==> config.mk <==
export PLATFORM = ihp-sg13g2
export DESIGN_NAME = antidiff_sequencer
export DESIGN_NICKNAME = d
export VERILOG_FILES = /design/src/rtl/antidiff_sequencer.sv
export SDC_FILE = /design/constraint.sdc
export NUM_CORES = 1
export LEC_CHECK = 0
export BUFFER_PORTS_ARGS = -buffer_cell sg13g2_buf_2
export CORE_UTILIZATION = 45
export CTS_BUF_LIST = sg13g2_buf_16
export CTS_CLUSTER_DIAMETER = 200
export DETAILED_ROUTE_END_ITERATION = 8
export GPL_ROUTABILITY_DRIVEN = 1
export PLACE_DENSITY = 0.84
export SETUP_SLACK_MARGIN = 0.5
export SLEW_MARGIN = 0
export SYNTH_ARGS = -nofsm -noshare
export SYNTH_HDL_FRONTEND = slang
export SYNTH_SLANG_ARGS = --single-unit
==> constraint.sdc <==
create_clock -name clk -period 1.49 [get_ports clk]
set_input_delay 0.149 -clock clk [delete_from_list [all_inputs] [get_ports clk]]
set_output_delay 0.149 -clock clk [all_outputs]
set_load 0.005 [all_outputs]
==> src/rtl/antidiff_sequencer.sv <==
// ---------------------------------------------------------------------------
// antidiff_sequencer
//
// Frame-level controller for an external cascaded-integrator anti-difference
// operator. At frame start it clears the operator. It then accepts one
// difference sample at a time and pulses the operator enable. It waits ORDER
// cycles for the integrator cascade to settle, captures the operator's
// final-stage output and hands it downstream with back-pressure. The last
// result of a frame is tagged with out_last.
//
// Ports:
//   clk         system clock, rising edge
//   reset       asynchronous active-low reset
//   start       begin a frame (looked at in IDLE only)
//   abort       synchronous frame abort, wins over every handshake
//   frame_len   samples per frame, latched on an accepted start
//   in_valid    / in_ready / in_data      difference-sample input handshake
//   op_en       one-cycle operator enable per accepted sample
//   op_y        operator sample input (zero when op_en is low)
//   op_reset    operator synchronous clear, active-high
//   op_out      operator final-stage output
//   out_valid   / out_ready / out_data    result output handshake
//   out_last    marks the final result of the frame
//   busy        high in every state except IDLE
//   frame_done  one-cycle pulse when a frame completes normally
// ---------------------------------------------------------------------------
module antidiff_sequencer #(
  parameter int OUT_RES  = 16,
  parameter int ORDER    = 2,
  parameter int LEN_BITS = 10
) (
  input  logic                clk,
  input  logic                reset,
  input  logic                start,
  input  logic                abort,
  input  logic [LEN_BITS-1:0] frame_len,
  input  logic                in_valid,
  output logic                in_ready,
  input  logic [OUT_RES-1:0]  in_data,
  output logic                op_en,
  output logic [OUT_RES-1:0]  op_y,
  output logic                op_reset,
  input  logic [OUT_RES-1:0]  op_out,
  output logic                out_valid,
  input  logic                out_ready,
  output logic [OUT_RES-1:0]  out_data,
  output logic                out_last,
  output logic                busy,
  output logic                frame_done
);

  typedef enum logic [2:0] {
    S_IDLE,
    S_CLEAR,
    S_ACCEPT,
    S_SETTLE,
    S_OUTPUT,
    S_DONE
  } state_t;

  // ORDER is at most 15, so a 4-bit settle counter always suffices.
  localparam logic [3:0]          SETTLE_LAST = 4'(ORDER - 1);
  localparam logic [LEN_BITS-1:0] LEN_ONE     = LEN_BITS'(1);

  state_t              state_q, state_d;
  logic [LEN_BITS-1:0] len_q, len_d;
  logic [LEN_BITS-1:0] cnt_q, cnt_d;
  logic [3:0]          settle_q, settle_d;
  logic [OUT_RES-1:0]  out_data_q, out_data_d;
  logic                out_valid_q, out_valid_d;
  logic                out_last_q, out_last_d;
  logic                frame_done_q, frame_done_d;

  logic abort_act;

  // abort only means something once a frame is running.
  assign abort_act = abort & (state_q != S_IDLE);

  // in_ready is gated by abort so upstream never sees a handshake that the
  // sequencer is about to drop.
  assign in_ready = (state_q == S_ACCEPT) & ~abort;
  assign op_en    = in_ready & in_valid;
  assign op_y     = op_en ? in_data : '0;

  // Combinational so the operator is held clear for the whole time reset is
  // low, not just from the first clock edge after it.
  assign op_reset = ~reset | (state_q == S_CLEAR) | abort_act;

  assign busy       = (state_q != S_IDLE);
  assign out_valid  = out_valid_q;
  assign out_data   = out_data_q;
  assign out_last   = out_last_q;
  assign frame_done = frame_done_q;

  always_comb begin
    state_d    = state_q;
    len_d      = len_q;
    cnt_d      = cnt_q;
    settle_d   = settle_q;
    out_data_d = out_data_q;

    if (abort_act) begin
      state_d = S_IDLE;
    end else begin
      case (state_q)
        S_IDLE: begin
          if (start && !abort) begin
            len_d   = frame_len;
            // An empty frame completes without touching the operator.
            state_d = (frame_len == '0) ? S_DONE : S_CLEAR;
          end
        end
        S_CLEAR: begin
          cnt_d   = '0;
          state_d = S_ACCEPT;
        end
        S_ACCEPT: begin
          if (in_valid) begin
            settle_d = '0;
            state_d  = S_SETTLE;
          end
        end
        S_SETTLE: begin
          if (settle_q == SETTLE_LAST) begin
            // Cascade has settled: capture the final stage verbatim.
            out_data_d = op_out;
            state_d    = S_OUTPUT;
          end else begin
            settle_d = settle_q + 4'd1;
          end
        end
        S_OUTPUT: begin
          if (out_valid_q && out_ready) begin
            cnt_d   = cnt_q + LEN_ONE;
            state_d = out_last_q ? S_DONE : S_ACCEPT;
          end
        end
        S_DONE: begin
          state_d = S_IDLE;
        end
        default: begin
          state_d = S_IDLE;
        end
      endcase
    end

    // Output flags are registered copies of the upcoming state, so they are
    // glitch-free and stay stable for as long as OUTPUT is held.
    out_valid_d  = (state_d == S_OUTPUT);
    out_last_d   = (state_d == S_OUTPUT) && (cnt_d == (len_q - LEN_ONE));
    frame_done_d = (state_d == S_DONE);
  end

  always_ff @(posedge clk or negedge reset) begin
    if (!reset) begin
      state_q      <= S_IDLE;
      len_q        <= '0;
      cnt_q        <= '0;
      settle_q     <= '0;
      out_data_q   <= '0;
      out_valid_q  <= 1'b0;
      out_last_q   <= 1'b0;
      frame_done_q <= 1'b0;
    end else begin
      state_q      <= state_d;
      len_q        <= len_d;
      cnt_q        <= cnt_d;
      settle_q     <= settle_d;
      out_data_q   <= out_data_d;
      out_valid_q  <= out_valid_d;
      out_last_q   <= out_last_d;
      frame_done_q <= frame_done_d;
    end
  end

endmodule

# Word level (Yosys, flattened, before mapping)
# Index checks and enable logic that the tools add are counted.
totals:
  out_inout_bits: 39
  in_bits: 48
  ff_bits: 46
classes:
  bitwise_logic: 8
  eq_ne: 10
  n_reduce_logical: 11
  addsub: 3
  muxes: 15
ops:
  columns: ["op", "count"]
  rows:
  - ["2-to-1 mux 3 bit", 7]
  - ["2-to-1 mux 10 bit", 2]
  - ["case mux 10 bit (2 select lines)", 1]
  - ["2-to-1 mux 16 bit", 1]
  - ["case mux 3 bit (5 select lines)", 1]
  - ["adder 10 x 1 -> 10 bit, second input constant", 1]
  - ["equality test 10 bit", 1]
  - ["zero test 10 bit", 1]
  - ["subtractor 10 x 1 -> 10 bit, second input constant", 1]
  - ["equality test 3 bit, second input constant", 3]
  - ["2-to-1 mux 4 bit", 2]
  - ["case mux 4 bit (2 select lines)", 1]
  - ["equality test 3 x 2 -> 1 bit, second input constant", 2]
  - ["AND reduction 3 bit", 2]
  - ["adder 4 x 1 -> 4 bit, second input constant", 1]
  - ["equality test 4 x 1 -> 1 bit, second input constant", 1]
  - ["inequality test 2 bit, second input constant", 2]
  - ["AND reduction 4 bit", 1]
  - ["AND 1 bit", 3]
  - ["equality test 3 x 1 -> 1 bit, second input constant", 1]
  - ["logical AND 1 bit", 3]
  - ["zero test 3 bit", 1]
  - ["inverter 1 bit", 3]
  - ["nonzero test 3 bit", 1]
  - ["other kinds (3)", 4]

# Logic depth before layout (Yosys ltp)
# Gate-level depths: netlist of the first run.
logic_depth:
  word_depth: 7
  mapped_depth: 9
  ltp_nobuf: 8

# Worst setup path after synthesis of the first run
# Ideal clock, no wire load.
synth_path:
  kind: "flip-flop to flip-flop"
  start: "reg state_q[2]"
  end: "reg out_last_q, in the netlist out_last"
  required_ns: 1.370
  slack_ns: 0.023
  arrival_ns: 1.347
  path_buffers: 0
  stages_incl_launch_ff: 9
  setup_time_ns: 0.120
  path_cell_list: "dfrbpq_1 nor2b_1 o21ai_1 a21o_1 a21o_2 or3_1 mux2_1 a221oi_1 and4_1"
synth_between:
  elab_chain_len: 5
  word_cells_on_any_way: 18
  cone_classes: "eq/ne: 6; mux: 8; bitwise: 1; reduce/logical: 3"
synth_lines:
  columns: ["item", "line", "text"]
  rows:
  - ["start, declared", "65", "state_t state_q, state_d;"]
  - ["start signal, assigned", "165", "state_q <= state_d;"]
  - ["equality test 3 bit, or another cell as far along", "105", "case (state_q)"]
  - ["case mux 10 bit (2 select lines) or AND 1 bit (tied branches)", "105, 77", null]
  - ["2-to-1 mux 10 bit *", "102", "if (abort_act) begin"]
  - ["net cnt_d[3]", "67", "logic [LEN_BITS-1:0] cnt_q, cnt_d;"]
  - ["equality test 10 bit *", "150", "out_last_d = (state_d == S_OUTPUT) && (cnt_d == (len_q - LEN_ONE));"]
  - ["logical AND 1 bit *", "150", null]
  - ["net out_last_d", "71", "logic out_last_q, out_last_d;"]
  - ["end signal, assigned", "171", "out_last_q <= out_last_d;"]
  - ["end, declared", "71", null]
# Mark *: on every way through the listed nets, which the timed path passes. The rest lies on a longest branch.
# A chain may end at the register's enable or synchronous reset.

# Final worst setup path of the first run
# Same ends and word-level chain as after synthesis.

==> results of run 1 <==
-- final timing paths --
path | cells after the start | slack, ns | to
max | 10 | -0.19 | out_last$_DFF_PN0_
min | 2 | 0.18 | out_data[14]$_DFFE_PN0P_
max reg2reg | 10 | -0.19 | out_last$_DFF_PN0_
min reg2reg | 1 | 0.32 | out_data[14]$_DFFE_PN0P_
max in group asynchronous | 3 | 0.80 | len_q[3]$_DFFE_PN0P_
min in group asynchronous | 1 | 0.23 | out_data[13]$_DFFE_PN0P_
-- cell families (layout without fill, tap and decap cells) --
| family | after synthesis | after routing | share of synthesized area (%) |
|---|---|---|---|
| buffers and inverters | 17 | 205 | 2.88 |
| muxes | 31 | 31 | 12.6 |
| and+or+nand+nor | 110 | 110 | 23.2 |
| DFF | 46 | 46 | 50.4 |
| AOI/OAI and AO/OA | 27 | 27 | 6.40 |
| xor gates and xnor gates | 14 | 14 | 4.54 |
-- synth_stat cells (all sizes together) --
| library cell | instances | area, sq um |
|---|---|---|
| a21o | 5 | 65.3 |
| a21oi | 8 | 78.0 |
| a221oi | 2 | 29.0 |
| a22oi | 3 | 32.5 |
| and2 | 21 | 191 |
| and3 | 4 | 50.8 |
| and4 | 3 | 43.5 |
| buf | 6 | 68.9 |
| dfrbpq | 46 | 2250 |
| inv | 11 | 59.9 |
| mux2 | 31 | 562 |
| nand2 | 17 | 123 |
| nand2b | 2 | 23.6 |
| nand3 | 9 | 81.6 |
| nand3b | 3 | 38.1 |
| nand4 | 8 | 87.1 |
| nor2 | 20 | 160 |
| nor2b | 4 | 39.9 |
| nor3 | 7 | 63.5 |
| nor4 | 6 | 65.3 |
| o21ai | 9 | 81.6 |
| or2 | 2 | 18.1 |
| or3 | 2 | 25.4 |
| or4 | 2 | 29.0 |
| xnor2 | 8 | 116 |
| xor2 | 6 | 87.1 |
-- routing by layer --
layer	global-route usage, %	vias up	wire, um
Metal1	-	1276	-
Metal2	21.3	1212	6220
Metal3	12.0	201	4730
Metal4	0.391	0	1380
Metal5	0	-	0
-- sequential cells by signal, summed over array words and instances, names as in the netlist --
name and count:
cnt_q 10, settle_q 4, state_q 3, frame_done 1, out_last 1, len_q 10
out_data 16, out_valid 1
-- worst reg2reg max path: cells and delay by family (launching register included) --
family | cells | stage delay (ns)
simple gates | 3 | 0.47
flops | 1 | 0.22
buf+inv | 2 | 0.23
compound gates | 5 | 0.63
-- placed cells by master, fill, tap and decap left out, drive strengths merged, types with 6 or more instances in the layout --
cell    count
dfrbpq     46
and2       21
o21ai       9
nor2       20
inv        17
nand3       9
nor3        7
a21oi       8
buf       188
xor2        6
nand2      17
mux2       31
nand4       8
xnor2       8
nor4        6
-- report_power, final --
part	total, W	internal, W	switching (W)
clock network	0.00127	0.000889	0.000380
logic	0.00171	0.000995	0.000717
registers	0.00245	0.00226	0.000195
total	0.00543	0.00414	0.00129
-- per-stage QoR --
step / cell area (sq um) / instances / setup slack [ns] / hold WS, ns / util, %
3_5_place_dp: 5470 / 357 / -0.0847 / 0.311 / 56.0
3_3_place_gp: 5470 / 357 / -0.0514 / 0.309 / 56.0
5_1_grt: 6820 / 433 / -0.293 / 0.174 / 69.8
4_1_cts: 6380 / 402 / 0.0519 / 0.174 / 65.4
6_report: 6820 / 433 / -0.194 / 0.178 / 69.8
2_1_floorplan: 4520 / 245 / 0.103 / 0.246 / -
-- repair_timing --
item	in CTS	in global routing
pin swaps	33	35
setup endpoints to repair	58	61
gates resized for setup	42	34
setup buffers	30	31
-- layout make-up --
type	count	area (sq um)	share of cell area [%]
clock buffers	9	408	5.99
clock inverters	6	32.7	0.479
inverters	11	79.8	1.17
multi-input cells	182	2200	32.3
flip-flops and latches	46	2260	33.2
repair buffers	179	1830	26.8
==> results.md, run 1 <==
- The sequential fraction of the synthesis area is 50.4%.
- TritonCTS built the clock tree.
- The area growth from synthesis to layout is 52.4%.
- The maximum clock frequency is 0.594 GHz.
- The die covers 0.0181 sq mm.
- The number of buffers on the longest clock path is 2.
- After layout, the design draws a total of around 0.0054 W.
- The final number of max-transition violations is 0.
- Along the worst path, the maximum fanout reaches 6.
- For the finished layout, the period the worst path requires is about 1.7 ns.
- Summed over all nets, the half-perimeter wirelength after detailed placement is 7.47 mm.
- The cell area after synthesis is 0.00447 sq mm.
- The count of max-cap constraint violations is 0.
- The critical path data arrival time is about 1.7 ns.
- The overall die width is between 100 and 150 um.
- The cell count after synthesis is 245.
- The tap cell instance count is 0.
- In this run the core area contains 26 standard-cell rows.
- VDD sags by at most 6.27 mV.
- The worst setup path is captured at a register.
- The total buffers and inverters traversed by the critical path is 2.
- The delay of the slowest critical-path stage is 0.22 ns.
- The startpoint class of the critical path is a register.
- In the routed layout, each cell is associated on average with a via count of a little over 6.
- The net total in the final layout is ~480.
- The number of max-fanout violations in the final report came to 0.
- The flip-flop and latch count after synthesis is 46.
- The die is about 130 um tall.
- The number of placed I/O pins is 87.
- The checks that failed: setup timing.
- The initial antenna violation count is 0.
- The count of nets left with antenna violations once routing finished came out at 0.
- The startpoint identified for the worst register-to-register timing path is state_q[2]$_DFF_PN0_.
- The number of synthesis warnings is 1.
- The via count of the first global-routing pass was 2392.
- The detailed router placed 2689 vias in this run.
- The number of filler instances in the final layout is 402.
- The total grt overflow is 0.
- The total power per unit cell area is ~800 mW/mm^2.
- The routed wire length is about 12 mm.
- The count of inserted antenna diode cells is 0.
- The worst hold path begins at op_out[14].
- The slack of the critical path is -0.194 ns.
- The kind of critical path is register to register.
- A synthesized cell averages 18.3 sq um.
- The share of final-layout standard cells stronger than drive strength 1 is about two fifths.
- In this run the worst setup path begins at state_q[2]$_DFF_PN0_.
- The flow ran to the end, but the final reports show violations.
- Setup repair after global routing could not meet its margin everywhere.
- The final hold violation count came to 0.
- The detailed router finished its first iteration with around 280 violations.
- At the end of routability-driven placement, the weighted congestion stood at 0.557.
- The level count of the clock H-tree is 3.
- The total negative slack is -0.194 ns.
- Clock skew on the completed layout was measured at 0.00264 ns.
- The hold-fix buffer count after cts is 0.
- The later pin in the worst-skew pair is clocked with a latency of 0.16 ns.
- CTS saw 46 sinks.
- Walking the worst path, the cells encountered are nor2b_2 > o21ai_1 > buf_1 > o21ai_1 > o21ai_1 > buf_1 > nor3_1 > a21o_1 > a21o_1 > and4_1.
- The cell chosen for the clock root is sg13g2_buf_16.
- After detailed routing, the number of remaining DRC violations is 0.
- The first-pass iteration count of the detailed router is 4.
- Of the available clock period, the critical path in the final layout requires 113%.
- The wire length of the first global-routing pass is 16.3 mm.
- The worst pin sits at a relative slew slack of 89.3%.
- The number of nets produced by synthesis is 293.
- The number of input and output port buffers inserted is 86.
- Clock tree synthesis inserted a total of 9 buffers.
- For this design the static power due to leakage is 254 nW.
- The largest net degree at the start of global routing is 9.
- The floorplan step defined a core boundary enclosing 0.00977 sq mm.
- The category of cells accounting for the largest share of critical-path delay is compound AO/OA/AOI/OAI gates.
- The number of failing setup endpoints in the final timing report is 1.
- The required time at the worst-slack endpoint is 1.53 ns.
- The starting density of the core is about 46%.
- Dividing the detail-routed wire length by the instance count gives around 28 um.
- The most common cell type on the critical path is sg13g2_o21ai_1.
- The slew at the pin closest to its max-slew limit is 0.269 ns.
- The cell with the largest stage delay on the worst path is sg13g2_dfrbpq_2.
- The overall routing resource usage is between 8 and 9%.
- The path class of the tightest hold or removal check is input port to register.
- The clock input transition at the sequential cells of the worst setup and hold paths is 0.02 ns.
- In this run, distinct cell masters in the synthesized netlist total 35.
Note: power is estimated with default switching activity, not from simulation.
==> run 2, diff against run 1 <==
--- a/config.mk
+++ b/config.mk
@@ -11,7 +11,7 @@
 export CTS_CLUSTER_DIAMETER = 200
 export DETAILED_ROUTE_END_ITERATION = 8
 export GPL_ROUTABILITY_DRIVEN = 1
-export PLACE_DENSITY = 0.84
+export PLACE_DENSITY = 0.82
 export SETUP_SLACK_MARGIN = 0.5
 export SLEW_MARGIN = 0
 export SYNTH_ARGS = -nofsm -noshare
==> run 2 against run 1 <==
  * The run still ends with setup timing unresolved
  * Die area unchanged
  * Sequential cell count unchanged
  * Combinational power about the same
  * Count of clock-buffer cells in the layout unchanged
  * Register-to-register slack improved by 0.10 ns
  * First-iteration DRC count decreased by 34%
  * Maximum frequency increased by 6.6%
  * Via count decreased by 5.7%
  * Core utilization about the same
  * Clock skew increased by 0.00057 ns
  * Sequential power about the same
  * Sequential share of layout area decreased by 0.071 points
==> results.md, run 2 (same netlist as run 1, synthesis figures left out) <==
- The net total in the final layout is 478 (+0.21%).
- The tightest min-delay check is of the input port to register type.
- The count of inserted antenna diode cells is 0 (unchanged).
- The cell chosen for the clock root is sg13g2_buf_16.
- The overall die width came to 135 um (unchanged).
- The number of antenna-violating nets in the routed design is 0 (unchanged).
- The starting density of the core is 45.8% (unchanged).
- The clock input transition at the sequential cells of the worst setup and hold paths is 0.02 ns (about the same).
- The relative slew slack is 90.1% (+0.83 points).
- The number of filler instances in the final layout is 409 (+1.7%).
- The run finished, with violations left.
- The final number of max-transition violations is 0 (unchanged).
- STA classifies the critical path startpoint as a register.
- Leaving out fill and tap cells, the most frequent cells in the layout are sg13g2_buf_2 (104), sg13g2_buf_1 (58), sg13g2_dfrbpq_1 (43), sg13g2_mux2_1 (29), sg13g2_and2_1 (19).
- The number of placed I/O pins was 87 (unchanged).
- The level count of the clock H-tree is 3 (unchanged).
- The combinational group share of total power came to 31.5% (about the same).
- The average wire per cell in the routed design is 27.3 um (-4.3%).
- The ratio of routed vias to standard cells is 5.84 (-5.9%).
- The share of final-layout standard cells stronger than drive strength 1 is 39.4% (+0.37 points).
- The delay of the slowest critical-path stage is 0.20 ns (-0.02 ns).
- TritonCTS built the clock tree.
- The critical path data arrival time is 1.62 ns (-0.10 ns).
- The total power per unit cell area is 795 mW/mm^2 (-0.25%).
- The area of the placeable core came to 0.00977 sq mm (unchanged).
- For this design, the slowest cell found on the critical path is sg13g2_dfrbpq_2.
- The largest net degree at the start of global routing is 9 (unchanged).
- The number of DRC violations after detailed routing is 0 (unchanged).
- The maximum clock frequency is 0.633 GHz (+6.6%).
- The category of cells accounting for the largest share of critical-path delay is simple AND/OR/NAND/NOR gates.
- The floorplan die area is 0.0181 sq mm (unchanged).
- The final standard cell count with taps included and fillers excluded is 434 (+0.23%).
- The library cell used most frequently in the layout, excluding fill and tap cells, is sg13g2_buf_2.
- The total buffers and inverters traversed by the critical path was 2 (unchanged).
- The wire length of the first global-routing pass is 17.0 mm (+4.4%).
- The placer's final routability congestion estimate is 0.558 (+0.34%).
- The number of input and output port buffers inserted was 86 (unchanged).
- The standard cell area after detailed placement is 0.00554 sq mm (+1.3%).
- The storage element area is 0.00226 sq mm (-0.24%).
- The count of max-cap constraint violations is 0 (unchanged).
- Walking the worst path, the cells encountered are buf_1 > nor2b_2 > o21ai_1 > buf_2 > nand2_2 > nand3_1 > xnor2_1 > mux2_1 > a221oi_1 > and4_1.
- The number of failing setup endpoints in the final timing report is 2 (+1).
- The clock net sink count is 46 (unchanged).
- The core occupancy in the finished layout is 69.8% (about the same).
- The final hold violation count is 0 (unchanged).
- The proportion of power drawn by the clock network is 23.3% (about the same).
- The maximum ir drop on the vdd rail was 11.0 mV (+76%).
- The placed wire-length estimate after detailed placement is 7.62 mm (+1.9%).
- The detailed-routed wire length on Metal4 was 792 um (-43%).
- The die height is 135 um (unchanged).
- The DRC marker count from the first detailed-route iteration came to 187 (-34%).
- The instance count after placement with tap cells included came to 368 (+3.1%).
- The number of flip-flops in the largest register is 16 (unchanged).
- The worst clock skew on the final layout is 0.00322 ns (+0.000573 ns).
- The total negative slack came to -0.108 ns (+0.0859 ns).
- The total vias in the final route is 2536 (-5.7%).
- The via count of the first global-routing pass came to 2476 (+3.5%).
- The initial antenna violation count is 0 (unchanged).
- The routed wire length is 11.8 mm (-4.1%).
- The static leakage power is 254 nW (about the same).
- The overall routing resource usage is 8.62% (+0.49 points).
- The area of all placed cells without fillers is 0.00681 sq mm (about the same).
- The placement row count is 26 (unchanged).
- The layout overhead on the synthesized area is 52.3% (about the same).
- The proportion of total power due to net switching was 23.4% (-0.39 points).
- The Metal3 layer wire length in the routed design is 4.60 mm (-2.8%).
- The part of the cycle the worst path needs is 106% (-7.0 points).
- The total grt overflow is 0 (unchanged).
- The number of max-fanout violations in the final report is 0 (unchanged).
- The number of buffers inserted during clock tree synthesis is 9 (unchanged).
- The slew at the pin closest to its max-slew limit is 0.249 ns (-0.0207 ns).
- The clock latency at the later pin of the worst-skew pair is 0.16 ns (about the same).
- The final reports fail on setup timing.
- The Metal2 layer wirelength in the final routing was 6.44 mm (+3.6%).
- The sort of element at the end of the critical path is a register.
- The largest fanout on the critical path is 5 (-1).
- The critical path in this run is classified as register to register.
- The sequential power share is 45.3% (+0.2 points).
- The tap cell instance count is 0 (unchanged).
- The switching power summed over all nets is 0.00127 W (-1.9%).
- The area used by multi-input combinational logic is 0.00220 sq mm (-0.16%).
- The post-route minimum period is 1.58 ns (-0.104 ns).
- The cell-internal power is 0.00415 W (+0.23%).
- The number of buffers on the longest clock path is 2 (unchanged).
- The worst slack after detailed placement is -0.0750 ns (+0.00971 ns).
- Setup repair after global routing could not meet its margin everywhere.
- The first-pass iteration count of the detailed router came to 4 (unchanged).
- The required time at the worst-slack endpoint is 1.53 ns (about the same).
- The slack of the critical path came to -0.0894 ns (+0.104 ns).
==> run 2: cell count changes in the layout (fill, tap and decap cells not counted), sizes merged <==
cell | previous run | this run
buf | 188 | 189
==> run 2: layout make-up <==
cell class	count	area share, %
clock inverters	6	0.479
repair buffers	180	26.9
inverters	11	1.20
clock buffers	9	5.99
flip-flops and latches	46	33.1
multi-input cells	182	32.3
==> run 2: path summary, 6_finish.rpt <==
kind / startpoint / endpoint / cells after the start / slack, ns
max in group asynchronous: reset / cnt_q[3]$_DFF_PN0_ / 3 / 0.82
setup / recovery: state_q[0]$_DFF_PN0_ / out_last$_DFF_PN0_ / 10 / -0.09
setup reg to reg: state_q[0]$_DFF_PN0_ / out_last$_DFF_PN0_ / 10 / -0.09
hold / removal: abort / state_q[1]$_DFF_PN0_ / 2 / 0.14
min in group asynchronous: reset / out_data[9]$_DFFE_PN0P_ / 1 / 0.21
hold reg to reg: out_data[2]$_DFFE_PN0P_ / out_data[2]$_DFFE_PN0P_ / 1 / 0.32
==> run 2: layer usage <==
metal | track usage (%) | vias up | share of wire [%]
Metal1 | - | 1277 | -
Metal3 | 12.1 | 115 | 39
Metal4 | 0.443 | 0 | 6.7
Metal2 | 23.3 | 1144 | 54
Metal5 | 0 | - | 0
==> run 2: power groups by stage <==
stage / sequential [W] / clock (W) / combinational, W
2_1_floorplan: 0.00243 / 0 / 0.000680
3_3_place_gp: 0.00243 / 0 / 0.00112
3_5_place_dp: 0.00245 / 0 / 0.00115
4_1_cts: 0.00244 / 0.00128 / 0.00137
5_1_grt: 0.00249 / 0.00133 / 0.00184
6_report: 0.00245 / 0.00126 / 0.00171
==> run 2: through the flow <==
step,hold WS (ns),power (W)
detailed placement,0.304,0.00360
floorplan,0.246,0.00311
CTS,0.124,0.00509
global placement,0.292,0.00355
finish,0.137,0.00542
global route,0.128,0.00565
==> run 2: what timing repair did <==
action                                  CTS  global route
pin swaps                                26            35
endpoints found under the setup margin   61            63
setup buffers                            32            19
resized for setup                        42            39
hold buffers                              0             0
==> run 3, diff against run 2 <==
--- a/config.mk
+++ b/config.mk
@@ -11,7 +11,7 @@
 export CTS_CLUSTER_DIAMETER = 200
 export DETAILED_ROUTE_END_ITERATION = 8
 export GPL_ROUTABILITY_DRIVEN = 1
-export PLACE_DENSITY = 0.82
+export PLACE_DENSITY = 0.85
 export SETUP_SLACK_MARGIN = 0.5
 export SLEW_MARGIN = 0
 export SYNTH_ARGS = -nofsm -noshare
==> run 3 against run 2 <==
  * The flow still finishes with violations (setup timing)
  * Critical path type unchanged
  * Sequential share of layout area up 1.3 points
  * Combinational power down 8%
  * Clock skew down 0.0013 ns
  * Die area unchanged
  * Largest cell class unchanged
  * Register-to-register slack better by 0.02 ns
  * Critical endpoint unchanged
  * Sequential cell count unchanged
==> results.md, run 3 (same netlist as run 1, synthesis figures left out) <==
- The run finished, with violations left.
- The checks that failed: setup timing.
- The layout overhead on the synthesized area is 46.9%.
- The wire length of the first global-routing pass is 17.2 mm (+0.93%).
- The area of the placeable core was 0.00977 sq mm (unchanged).
- The required time at the worst-slack endpoint came to 1.53 ns (about the same).
- The number of flip-flops in the largest register came to 16 (unchanged).
- The clock latency at the later pin of the worst-skew pair is 0.16 ns (about the same).
- In this run the worst hold path is classified as input port to register.
- The floorplan die area came to 0.0181 sq mm (unchanged).
- The clock input transition at the sequential cells of the worst setup and hold paths was 0.02 ns (about the same).
- The slew at the pin closest to its max-slew limit is 0.272 ns (+0.0237 ns).
- The number of DRC violations after detailed routing is 0 (unchanged).
- The via count of the first global-routing pass is 2472 (-0.16%).
- The number of failing setup endpoints in the final timing report is 1 (-1).
- The critical path data arrival time is 1.60 ns (-0.02 ns).
- The largest fanout on the critical path is 4 (-1).
- The final number of max-transition violations is 0 (unchanged).
- The number of placed I/O pins is 87 (unchanged).
- TritonCTS built the clock tree.
- The net total in the final layout came to 464 (-2.9%).
- The average wire per cell in the routed design came to 29.7 um (+9.1%).
- The worst setup path is captured at a register.
- The largest net degree at the start of global routing is 9 (unchanged).
- The post-route minimum period is 1.56 ns (-0.0219 ns).
- The number of input and output port buffers inserted is 86 (unchanged).
- In the layout the commonest cells are sg13g2_buf_2 (108), sg13g2_buf_1 (48), sg13g2_dfrbpq_1 (40), sg13g2_mux2_1 (28), sg13g2_and2_1 (19).
- The number of buffers on the longest clock path is 2 (unchanged).
- The ratio of routed vias to standard cells is 6.16 (+5.4%).
- The number of max-fanout violations in the final report is 0 (unchanged).
- The number of antenna-violating nets in the routed design was 0 (unchanged).
- The clock net sink count came to 46 (unchanged).
- The Metal3 layer wire length in the routed design is 4.44 mm (-3.5%).
- The relative slew slack is 89.1% (-0.94 points).
- The placer's final routability congestion estimate is 0.480 (-14%).
- The most numerous cell type found on the critical path is sg13g2_o21ai_1.
- The worst clock skew on the final layout came to 0.00194 ns (-0.00128 ns).
- The die height was 135 um (unchanged).
- The routed wire length is 12.5 mm (+5.8%).
- The initial antenna violation count is 0 (unchanged).
- The share of final-layout standard cells stronger than drive strength 1 is 39.9% (+0.50 points).
- The hold-fix buffer count after cts came to 0 (unchanged).
- The final hold violation count came to 0 (unchanged).
- Setup repair after global routing could not meet its margin everywhere.
- The placed wire-length estimate after detailed placement is 7.85 mm (+3.0%).
- The total negative slack is -0.0675 ns (+0.0403 ns).
- The slack of the critical path is -0.0675 ns (+0.0219 ns).
- The count of max-cap constraint violations is 0 (unchanged).
- The maximum clock frequency came to 0.642 GHz (+1.4%).
- Walking the worst path, the cells encountered are nor2b_2 > o21ai_1 > o21ai_1 > o21ai_1 > buf_1 > nor3_1 > a21o_1 > a21o_1 > and4_1.
- The standard cell area after detailed placement is 0.00545 sq mm (-1.7%).
- The starting density of the core is 45.8% (unchanged).
- The overall routing resource usage came to 8.51% (-0.11 points).
- The first-pass iteration count of the detailed router came to 4 (unchanged).
- The placement row count is 26 (unchanged).
- The count of inserted antenna diode cells is 0 (unchanged).
- The number of buffers inserted during clock tree synthesis is 9 (unchanged).
- The area of all placed cells without fillers is 0.00657 sq mm (-3.5%).
- The startpoint class of the critical path is a register.
- The detailed-routed wire length on Metal4 is 1.03 mm (+30%).
- The cell chosen for the clock root is sg13g2_buf_16.
- The maximum ir drop on the vdd rail came to 8.92 mV (-19%).
- The tap cell instance count is 0 (unchanged).
- The level count of the clock H-tree came to 3 (unchanged).
- The kind of critical path is register to register.
- The static leakage power came to 266 nW (+4.5%).
- The total power per unit cell area is 810 mW/mm^2 (+2.0%).
- The worst hold slack is 0.180 ns (+0.0426 ns).
- The part of the cycle the worst path needs was 105% (-1.5 points).
- The total vias in the final route is 2593 (+2.2%).
- The DRC marker count from the first detailed-route iteration is 235 (+26%).
- The total grt overflow is 0 (unchanged).
- The delay of the slowest critical-path stage was 0.21 ns (about the same).
- The overall die width is 135 um (unchanged).
- The cell with the largest stage delay on the worst path is sg13g2_dfrbpq_2.
- The Metal2 layer wirelength in the final routing came to 7.04 mm (+9.3%).
- Leaving out fill and tap cells, the most frequent cell in the layout is sg13g2_buf_2.
==> run 3: cell count changes in the layout (fill, tap and decap cells not counted), sizes merged <==
cell / change
buf: -14
inv: +1
==> run 3: path summary, 6_finish.rpt <==
path                       slack (ns)                    start  cells after the start                      end
setup / recovery                -0.07     state_q[2]$_DFF_PN0_                      9       out_last$_DFF_PN0_
max in group asynchronous        0.75                    reset                      3  out_data[3]$_DFFE_PN0P_
setup reg to reg                -0.07     state_q[2]$_DFF_PN0_                      9       out_last$_DFF_PN0_
hold / removal                   0.18                op_out[5]                      2  out_data[5]$_DFFE_PN0P_
hold reg to reg                  0.32  out_data[5]$_DFFE_PN0P_                      1  out_data[5]$_DFFE_PN0P_
min in group asynchronous        0.19                    reset                      1       cnt_q[8]$_DFF_PN0_
==> run 3: where the power goes <==
part / switching [W] / internal, W
Clock: 0.000395 / 0.000891
Combinational: 0.000713 / 0.000854
Sequential: 0.000220 / 0.00226
==> run 3: critical path: cells and delay by family, from the launching register on <==
kind	cells	cell delay [ns]
AND/OR/NAND/NOR	3	0.40
buffers and inverters	1	0.11
AO/OA/AOI/OAI	5	0.72
flip-flops	1	0.21
==> run 3: final cells by class <==
cell class,count,area (sq um)
Sequential cell,46,2260
Clock buffer,9,408
Multi-Input combinational cell,182,2200
Inverter,11,74.4
Timing Repair Buffer,166,1590
Clock inverter,7,38.1
Fill cell,411,3190
==> run 3: stage by stage <==
step	total power (W)	cells	util [%]	setup WS (ns)
final	0.00533	421	67.3	-0.0675
after global routing	0.00555	421	67.3	-0.135
after CTS	0.00503	397	63.9	0.0583
after detailed placement	0.00357	356	55.8	-0.0112
after global placement	0.00352	356	55.8	0.0316
after floorplan	0.00311	245	-	0.103
==> run 3: routing by layer <==
metal | vias up | part of all wire, % | GRT usage (%)
Metal5 | - | 0.056 | 0
Metal4 | 4 | 8.2 | 0.599
Metal3 | 151 | 35 | 10.9
Metal2 | 1189 | 56 | 24.3
Metal1 | 1249 | - | -
==> run 3: timing repair <==
item,in CTS,in global routing
gates resized for setup,35,35
setup endpoints to repair,60,65
setup buffers,25,24
pin swaps,27,26
endpoints found under the hold margin,0,0
